## config.mk

```make
export PLATFORM = ihp-sg13g2
export DESIGN_NAME = safe_sequencer
export DESIGN_NICKNAME = d
export VERILOG_FILES = /design/src/rtl/safe_sequencer.sv
export SDC_FILE = /design/constraint.sdc
export NUM_CORES = 1
export LEC_CHECK = 0
export BUFFER_PORTS_ARGS = -buffer_cell sg13g2_buf_4
export CORE_MARGIN = 22
export CORE_UTILIZATION = 30
export DETAILED_ROUTE_END_ITERATION = 10
export PLACE_DENSITY_LB_ADDON = 0.05
export SETUP_SLACK_MARGIN = 0.1
export SYNTH_ARGS = -nofsm -noshare
export SYNTH_HDL_FRONTEND = slang
export SYNTH_SLANG_ARGS = --single-unit
```

## constraint.sdc

```tcl
create_clock -name clk -period 2.7 [get_ports clk]
set_clock_uncertainty 0.05 [all_clocks]
set_input_delay 0.135 -clock clk [delete_from_list [all_inputs] [get_ports clk]]
set_output_delay 0.135 -clock clk [all_outputs]
set_load 0.01 [all_outputs]
```

## src/rtl/safe_sequencer.sv

```systemverilog
// Control FSM for the combination safe: debounces-free edge detection of the enter
// button, save strobes for the password/attempt registers, fail counting, lockout and relock.
module safe_sequencer #(
  parameter int unsigned MAX_FAILS      = 3,
  parameter int unsigned LOCKOUT_CYCLES = 250000000,
  parameter int unsigned RELOCK_CYCLES  = 500000000
) (
  input  logic       clk,
  input  logic       RESET,
  input  logic       E,
  input  logic       M,
  output logic       LOCKED,
  output logic       savePW,
  output logic       saveAT,
  output logic [2:0] stateout,
  output logic [3:0] fail_count,
  output logic       lockout
);

  typedef enum logic [2:0] {
    ST_OPEN    = 3'd0,
    ST_LOCKED  = 3'd1,
    ST_LOAD    = 3'd2,
    ST_EVAL    = 3'd3,
    ST_LOCKOUT = 3'd4
  } state_e;

  localparam logic [3:0]  MAX_F        = 4'(MAX_FAILS);
  localparam logic [31:0] LOCKOUT_LOAD = 32'(LOCKOUT_CYCLES - 32'd1);
  localparam logic [31:0] RELOCK_LOAD  = (RELOCK_CYCLES == 32'd0) ? 32'd0 : 32'(RELOCK_CYCLES - 32'd1);
  localparam logic        RELOCK_EN    = (RELOCK_CYCLES != 32'd0);

  state_e      state_q, state_d;
  logic [31:0] timer_q, timer_d;
  logic [3:0]  fail_q, fail_d;
  logic        savepw_q, savepw_d;
  logic        relock_arm_q, relock_arm_d;
  logic        s1_q, s2_q, prev_q;
  logic        enter_s;
  logic [4:0]  fail_inc_s;

  assign enter_s = s2_q & ~prev_q;

  // State, timer, counter, strobe and synchronizer registers.
  always_ff @(posedge clk or posedge RESET) begin
    if (RESET) begin
      state_q      <= ST_OPEN;
      timer_q      <= 32'd0;
      fail_q       <= 4'd0;
      savepw_q     <= 1'b0;
      relock_arm_q <= 1'b0;
      s1_q         <= 1'b0;
      s2_q         <= 1'b0;
      prev_q       <= 1'b0;
    end else begin
      state_q      <= state_d;
      timer_q      <= timer_d;
      fail_q       <= fail_d;
      savepw_q     <= savepw_d;
      relock_arm_q <= relock_arm_d;
      s1_q         <= E;
      s2_q         <= s1_q;
      prev_q       <= s2_q;
    end
  end

  // Next-state logic. The relock timer only counts once OPEN was entered by a
  // successful compare; straight out of reset no password exists to relock with.
  always_comb begin
    state_d      = state_q;
    timer_d      = timer_q;
    fail_d       = fail_q;
    savepw_d     = 1'b0;
    relock_arm_d = relock_arm_q;
    fail_inc_s   = {1'b0, fail_q} + 5'd1;
    case (state_q)
      ST_OPEN: begin
        if (enter_s) begin
          state_d      = ST_LOCKED;
          savepw_d     = 1'b1;
          relock_arm_d = 1'b0;
        end else if (relock_arm_q && (timer_q == 32'd0)) begin
          state_d      = ST_LOCKED;
          relock_arm_d = 1'b0;
        end else if (timer_q != 32'd0) begin
          timer_d = timer_q - 32'd1;
        end else begin
          timer_d = timer_q;
        end
      end
      ST_LOCKED: begin
        if (enter_s) begin
          state_d = ST_LOAD;
        end else begin
          state_d = ST_LOCKED;
        end
      end
      ST_LOAD: begin
        state_d = ST_EVAL;
      end
      ST_EVAL: begin
        if (M) begin
          state_d      = ST_OPEN;
          fail_d       = 4'd0;
          timer_d      = RELOCK_LOAD;
          relock_arm_d = RELOCK_EN;
        end else if (fail_inc_s >= {1'b0, MAX_F}) begin
          state_d = ST_LOCKOUT;
          fail_d  = MAX_F;
          timer_d = LOCKOUT_LOAD;
        end else begin
          state_d = ST_LOCKED;
          fail_d  = fail_inc_s[3:0];
        end
      end
      ST_LOCKOUT: begin
        if (timer_q == 32'd0) begin
          state_d = ST_LOCKED;
          fail_d  = 4'd0;
        end else begin
          timer_d = timer_q - 32'd1;
        end
      end
      default: begin
        state_d      = ST_OPEN;
        timer_d      = 32'd0;
        fail_d       = 4'd0;
        relock_arm_d = 1'b0;
      end
    endcase
  end

  // Outputs decoded from registers only.
  always_comb begin
    stateout   = state_q;
    LOCKED     = (state_q != ST_OPEN);
    lockout    = (state_q == ST_LOCKOUT);
    saveAT     = (state_q == ST_LOAD);
    savePW     = savepw_q;
    fail_count = fail_q;
  end

endmodule
```

# Word level (Yosys, flattened, before mapping)

Index checks and enable logic that the tools add are counted.

Flip-flop bits (word level): 44
Bits of input ports: 4
Output and inout bits: 11
Word-level logic and storage cells: 64

Add/sub/neg operators: 2
$lt $le $gt $ge: 1
Eq/ne operators: 12
Mux-type cells: 24
Bitwise logic cells: 5
Reductions and logical operators: 12

Operators by type and width:

| cell                  | number |
|---|---|
| $mux 32               | 6 |
| $pmux 32 s4           | 1 |
| $logic_not 32->1      | 1 |
| $reduce_bool 32->1    | 1 |
| $sub 32x1->32 const B | 1 |
| $mux 3                | 5 |
| $pmux 3 s5            | 1 |
| $mux 4                | 3 |
| $pmux 4 s3            | 1 |
| $ne 2x2->1 const B    | 5 |
| $eq 3x2->1 const B    | 2 |
| $ne 3x3->1 const B    | 2 |
| $reduce_and 6->1      | 1 |
| $reduce_or 3->1       | 2 |
| $add 4x1->5 const B   | 1 |
| $ge 5x2->1 const B    | 1 |
| $mux 1                | 5 |
| $not 1->1             | 4 |
| $reduce_and 2->1      | 2 |
| $eq 3x1->1 const B    | 1 |
| $eq 3x3->1 const B    | 1 |
| $logic_not 3->1       | 1 |
| $pmux 1 s3            | 1 |
| $reduce_and 3->1      | 1 |
| 6 further kinds       | 6 |

# Logic depth before layout (Yosys ltp)

Gate-level depths: netlist of the first run.

Word-level depth: 5
Depth in mapped cells: 9
Gate-level depth less buffers: 5

# Worst setup path after synthesis of the first run

OpenSTA, ideal clock, no wires.

Kind: register to register
Start: register timer_q[0]
End: register timer_q[21]
Data arrival time: 1.210 ns
Data required time: 2.518 ns
Setup slack: 1.308 ns
Stages on the path, launching flop included: 8
Path buffers: 2
Clock period less this slack: 1.392 ns
Cells stage by stage: dfrbpq_1 > nor4_2 > and4_1 > buf_8 > nand3_1 > nand2_2 > buf_8 > a221oi_1

Cells in the longest elaborated chain, start to end: 5
Elaborated cells between the ends (all ways): 13

RTL lines:

| item                     | RTL line | RTL |
|---|---|---|
| start: declaration       | 34       | `logic [31:0] timer_q, timer_d;` |
| start signal: assignment | 57       | `timer_q <= timer_d;` |
| $sub 32x1->32            | 86, 121  |  |
| $mux 32                  | 85       | `end else if (timer_q != 32'd0) begin` |
| $mux 32                  | 82       | `end else if (relock_arm_q && (timer_q == 32'd0)) begin` |
| $mux 32                  | 78       | `if (enter_s) begin` |
| $pmux 32 s4              | 76       | `case (state_q)` |

Parallel ways exist; a longest one is shown, timed or not. The select of a mux whose other input is x is not followed.
A chain may end at the register's enable or synchronous reset.

# Final worst setup path of the first run

Start: register timer_q[0]
End: register timer_q[13]

The elaborated chain is that of the path after synthesis.

==> results of run 1 <==
## final cells by class
class,count,share of cell area
Multi-Input combinational cell,251,0.481
Sequential cell,42,0.400
Timing Repair Buffer,39,0.0737
Clock buffer,9,0.0254
Inverter,10,0.0106
Clock inverter,6,0.00635
Tie cell,2,0.00282
## state kept, by name, indices dropped and copies added (netlist names)
register      count
prev_q            1
fail_count        2
s2_q              1
savePW            1
timer_q          32
s1_q              1
relock_arm_q      1
stateout          3
## power groups by stage
| stage | sequential [mW] | combinational, mW | clock [mW] |
|---|---|---|---|
| finish | 1.25 | 1.28 | 0.289 |
| global route | 1.27 | 1.43 | 0.321 |
| global placement | 1.27 | 1.31 | 0 |
| CTS | 1.26 | 1.29 | 0.296 |
| floorplan | 1.23 | 0.969 | 0 |
| detailed placement | 1.27 | 1.28 | 0 |
## layer usage
metal	routed length (um)	part of all wire
Metal2	5480	0.52
Metal3	4810	0.45
Metal5	13	0.0012
Metal4	275	0.026
## cell usage after synthesis, drive strengths merged
| cell | number |
|---|---|
| o21ai | 51 |
| dfrbpq | 42 |
| nor2 | 33 |
| a21oi | 30 |
| buf | 26 |
| and2 | 16 |
| nor3 | 16 |
| a21o | 14 |
| a22oi | 12 |
| nand3 | 11 |
| inv | 10 |
| nor4 | 10 |
| and3 | 9 |
| nand4 | 9 |
| or2 | 9 |
| nand2 | 6 |
| a221oi | 5 |
| nand2b | 5 |
| nor2b | 4 |
| and4 | 3 |
| nand3b | 3 |
| mux2 | 2 |
| or4 | 2 |
| or3 | 1 |
| tielo | 1 |
## worst reg2reg max path, stage by stage, from the launching register on
cell	delay [ns]
dfrbpq_1	0.24
nor4_2	0.36
and4_1	0.32
nand3_1	0.26
nand2_2	0.15
buf_1	0.22
buf_1	0.23
o21ai_1	0.10
## cells by family after synthesis
kind of cell / count (synthesis)
AOI/OAI and AO/OA: 112
buffers and inverters: 36
DFF: 42
muxes: 2
other: 1
and+or+nand+nor: 137
## worst paths after layout
| path | start | endpoint | slack [ns] |
|---|---|---|---|
| worst max-delay path | timer_q[0] | timer_q[13] | 0.65 |
| worst min-delay path | RESET | timer_q[1] | 0.15 |
| worst max register to register | timer_q[0] | timer_q[13] | 0.65 |
| worst min register to register | s2_q | prev_q | 0.15 |
| max in group asynchronous | RESET | timer_q[23] | 1.91 |
| min in group clk | s2_q | prev_q | 0.15 |
## stage by stage
stage / hold slack [ns] / area (sq um) / total power [mW]
final: 0.153 / 5150 / 2.82
after global routing: 0.160 / 5150 / 3.03
after CTS: 0.155 / 5150 / 2.84
after detailed placement: 0.138 / 4970 / 2.54
after global placement: 0.137 / 4970 / 2.58
after floorplan: 0.117 / 4850 / 2.20
==> results.yml, run 1 <==
synth:
  main_area_contributors_after_synthesis: "dfrbpq_1 (43%), o21ai_1 (9.6%), a21oi_1 (5.6%), nor2_1 (4.8%), a21o_1 (3.7%)"
  netlist-cell-type-count: 32
  synth-compound-area-share: 0.231
  yosys_warnings: 1
  post_synth_instance_area_sq_um: 4840
  synth_sequential_area_ratio: 0.425
  synth-simple-area-share: 0.274
  area_share_of_the_leading_cell_type_in_the_synthesized_netlist: 0.425
  synth_comb_area_leader: "simple AND/OR/NAND/NOR gates"
  synth.avg_cell_area_sq_um: 14.7
  yosys.area.top_type: "dfrbpq_1"
  synthCells: 330
  synth.mux.area_fraction: 0.00750
  synth-xor-area-share: 0
  yosys_reg_bits: 42
setup_path:
  cp.depth: 7
  timing.reg2reg.worst_path_depth: 7
  critical_path_buf_inv_count: 2
  cp.arrival_ns: 2.12
  crit_path_start_kind: "register"
  critPathRequiredTime_ns: 2.77
  worst_setup_path_end_kind: "register"
  crit_type: "register to register"
  critical-path-top-delay-family: "simple AND/OR/NAND/NOR gates"
  critical-path-slowest-cell: "nor4_2"
  critPathMostFrequentCell: "buf_1"
  critical_path.cell_chain: "nor4_2 > and4_1 > nand3_1 > nand2_2 > buf_1 > buf_1 > o21ai_1"
  critical-path-max-stage-delay_ns: 0.36
  worstPathMaxFanout: 8
global_routing:
  grt_pass1_wl_um: 16900
  use_metal2: 0.127
  number_of_antenna_violations_at_the_first_check_in_global_routing: 0
  grt-ovfl-total: 0
  top_usage_layer: "Metal2"
  globalRoutemetal4Util: 0
  grt_max_degree: 9
  grt_pass1_vias: 2549
  grt_util_all_layers: 0.0511
  metal3_layer_usage_reported_by_global_route: 0.0826
place:
  dpl.cell_count: 343
  globalplace.congestion: 0.476
  detailedPlace.worstSlack_ns: 0.635
  dpl.hpwl_um: 7860
  portBuffers: 12
detailed_routing:
  route.final.wire_length_um: 10600
  viasPerCell: 7.08
  drt_first_iter_violations: 117
  dr_total_vias: 2541
  detail-route-antenna-nets: 0
  drt_first_pass_iters: 4
  remaining_drc_errors: 0
  routed_wl_per_cell_um: 29.5
clocking:
  cts_hold_buffers: 1
  clk_root_buffer_cell: "buf_4"
  cts.reportedPaths.clkPinSlew_ns: 0.05
  clkLatencyLatePin_ns: 0.23
  tritoncts.num_buffers: 9
  clkSinkCount: 42
  post-cts-setup-buffer-count: 0
  postCtsResizedCells: 0
  cts_tree: "done"
  cts_max_level: 3
  cts-root-to-sink-buffers: 2
power:
  power.ir.vdd_worst_mv: 4.16
  clock_power_share: 0.102
  combinationalPowerShare: 0.453
  intPower_mw: 1.72
  power.switching_mw: 1.10
  relative_contribution_of_sequential_cells_to_total_power: 0.445
  power-per-cell-area_nw_per_um2: 548
  switching_share: 0.391
  leakage_nw: 682
floorplan:
  floorplan.initialDensity: 0.306
  core_region_area_sq_um: 15800
  design.portCount: 15
  die_area_sq_um: 29200
  core.rowCount: 33
  die_height_um: 171
  tapCellCount: 0
  floorplan.die.width_um: 171
worst_hold_path:
  hold_path.class: "input pin to asynchronous set/reset pin"
timing:
  worstMarginPinSlew_ns: 0.696
  drv_fanout: 0
  setup_viol_count_final: 0
  post-route-min-period_ns: 2.05
  report.final.slew_viol_count: 0
  report.final.hold_viol_count: 0
  timing_limited_maximum_frequency_mhz: 488
  layout_worst_path_cycle_share: 0.759
  unrepaired_setup_endpoints_after_global_routing: "no"
  setup-tns-final_ns: 0
  postLayoutSetupSlackWorst_ns: 0.650
  timing.max_slew.rel_slack: 0.722
cells_and_area:
  sequential_standard_cell_area_sq_um: 2060
  mostFrequentLayoutCells: "o21ai_1 (51), dfrbpq_1 (42), nor2_1 (32)"
  layoutNonFillerInstCount: 359
  area.growth.synth_to_final_pct: 6.34
  insertedDiodeCount: 0
  mostFrequentLayoutCell: "o21ai_1"
  utilization: 0.326
  layout-drive-gt1-share: 0.0808
  filler_cell_count: 1074
  final_nets: 359
  multi_input_comb_area_sq_um: 2480
run:
  timing.max_cap.violations: 0
run_status:
  run_status: "finished clean"
(Power assumes the default switching activity.)
==> run 2, diff against run 1 <==
- clock period: 2.7 -> 2 ns (I/O delays scaled with it)
==> run 2 against run 1 <==
  * Largest power group unchanged
  * Maximum frequency rose by 27%
  * Combinational power up 39%
  * Non-clock buffer count increased by 12
  * Total power up 38%
  * Routed wire length up 2.1%
  * Critical path depth shrank 2
  * Final cell count is 3.3% higher
  * Final area increased by 1.8%
  * Critical path type unchanged
  * Flip-flop and latch count did not move
==> results.yml, run 2 (synthesis results as in run 1) <==
timing:
  post-route-min-period_ns: 1.61
  layout_worst_path_cycle_share: 0.806
  report.final.hold_viol_count: 0
  worstMarginPinSlew_ns: 0.421
  unrepaired_setup_endpoints_after_global_routing: "no"
  report.final.slew_viol_count: 0
  timing_limited_maximum_frequency_mhz: 620
  timing.max_slew.rel_slack: 0.832
  setup-tns-final_ns: 0
  setup_viol_count_final: 0
  drv_fanout: 0
detailed_routing:
  detail-route-antenna-nets: 0
  dr_total_vias: 2539
  viasPerCell: 6.84
  remaining_drc_errors: 0
  route.final.wire_length_um: 10800
  routed_wl_per_cell_um: 29.1
  drt_first_pass_iters: 4
  drt_first_iter_violations: 145
cells_and_area:
  largest_register_ff_count: 32
  layout-drive-gt1-share: 0.0889
  utilization: 0.331
  layoutNonFillerInstCount: 371
  mostFrequentLayoutCell: "o21ai_1"
  mostFrequentLayoutCells: "o21ai_1 (51), dfrbpq_1 (42), buf_1 (34)"
  insertedDiodeCount: 0
  final_nets: 371
  area.growth.synth_to_final_pct: 8.29
  largest-register: "timer_q"
global_routing:
  top_usage_layer: "Metal2"
  grt_pass1_vias: 2562
  metal3_layer_usage_reported_by_global_route: 0.0864
  globalRoutemetal4Util: 0
  number_of_antenna_violations_at_the_first_check_in_global_routing: 0
  grt_pass1_wl_um: 17300
  use_metal2: 0.127
  grt_max_degree: 9
  grt_util_all_layers: 0.0522
  grt-ovfl-total: 0
floorplan:
  die_height_um: 171
  floorplan.initialDensity: 0.306
  tapCellCount: 0
  floorplan.die.width_um: 171
  core.rowCount: 33
  die_area_sq_um: 29200
  design.portCount: 15
  core_region_area_sq_um: 15800
setup_path:
  crit_type: "register to register"
  critical-path-slowest-cell: "nor4_1"
  timing.reg2reg.worst_path_depth: 5
  cp.arrival_ns: 1.68
  worstPathMaxFanout: 7
  critical-path-max-stage-delay_ns: 0.37
  critPathRequiredTime_ns: 2.07
  regToRegEndpoint: "timer_q[0]"
  critical_path.cell_chain: "nor4_1 > and3_2 > and3_1 > nor2_2 > mux2_1"
  worst-r2r-setup-slack_ns: 0.39
  worst_setup_path_end_kind: "register"
  crit_path_start_kind: "register"
  rr_startpoint: "timer_q[17]"
power:
  leakage_nw: 678
  power-per-cell-area_nw_per_um2: 741
  power.ir.vdd_worst_mv: 6.47
clocking:
  tritoncts.num_buffers: 9
  cts_max_level: 3
  cts.reportedPaths.clkPinSlew_ns: 0.05
  cts_tree: "done"
  clkLatencyLatePin_ns: 0.24
  clk_root_buffer_cell: "buf_4"
  cts-root-to-sink-buffers: 2
  clkSinkCount: 42
worst_hold_path:
  whs_endpoint: "fail_count[0]"
  timing.hold.worst.start: "M"
  min_path_cells: 5
  hold_path.class: "input pin to register"
place:
  portBuffers: 12
  dpl.cell_count: 355
  dpl.hpwl_um: 8050
  globalplace.congestion: 0.476
run:
  timing.max_cap.violations: 0
run_status:
  run_status: "finished clean"
[run 2: worst max path at each step]
stage	from	cells past startpoint	end	slack (ns)
5_1_grt	stateout[0]	6	timer_q[25]	0.27
6_report	timer_q[17]	5	timer_q[0]	0.39
3_3_place_gp	timer_q[17]	6	timer_q[26]	0.39
4_1_cts	timer_q[19]	6	timer_q[5]	0.40
3_5_place_dp	timer_q[19]	6	timer_q[5]	0.42
2_1_floorplan	timer_q[0]	7	timer_q[21]	0.61
[run 2: critical path: cells and delay by family, from the launching register on]
| family | cells | cell delay, ns |
|---|---|---|
| multiplexers | 1 | 0.16 |
| AND/OR/NAND/NOR | 4 | 1.06 |
| flip-flops | 1 | 0.22 |
[run 2: metrics by stage]
stage                     power [mW]  setup slack [ns]  hold slack [ns]  cell area (sq um)
after floorplan                 2.97             0.608           0.0822               4850
after global placement          3.53             0.385            0.143               5060
after detailed placement        3.48             0.416            0.141               5060
after CTS                       3.89             0.401            0.124               5240
after global routing            4.16             0.271            0.134               5240
final                           3.88             0.388            0.142               5240
[run 2: where the power goes]
part | switching [mW] | internal (mW)
clock network | 0.225 | 0.175
logic | 1.10 | 0.671
registers | 0.195 | 1.51
[run 2: cell type report]
class / count / area, sq um
inverter: 10 / 54.4
tie: 2 / 14.5
clock buffer: 9 / 131
fill: 1061 / 10600
clock inverter: 6 / 32.7
sequential: 42 / 2060
multi-input combinational: 251 / 2480
timing repair buffer: 51 / 474
[run 2: repair_timing]
action                    CTS  global route
setup buffers               0             0
hold buffers                1             0
hold endpoints to repair    1             0
gates resized for setup     0             0
[run 2: per-layer routing]
metal	up-vias	routed length, um	part of all wire
Metal4	0	194	0.018
Metal2	1198	5540	0.51
Metal3	43	5070	0.47
Metal1	1298	-	-
Metal5	-	0	0
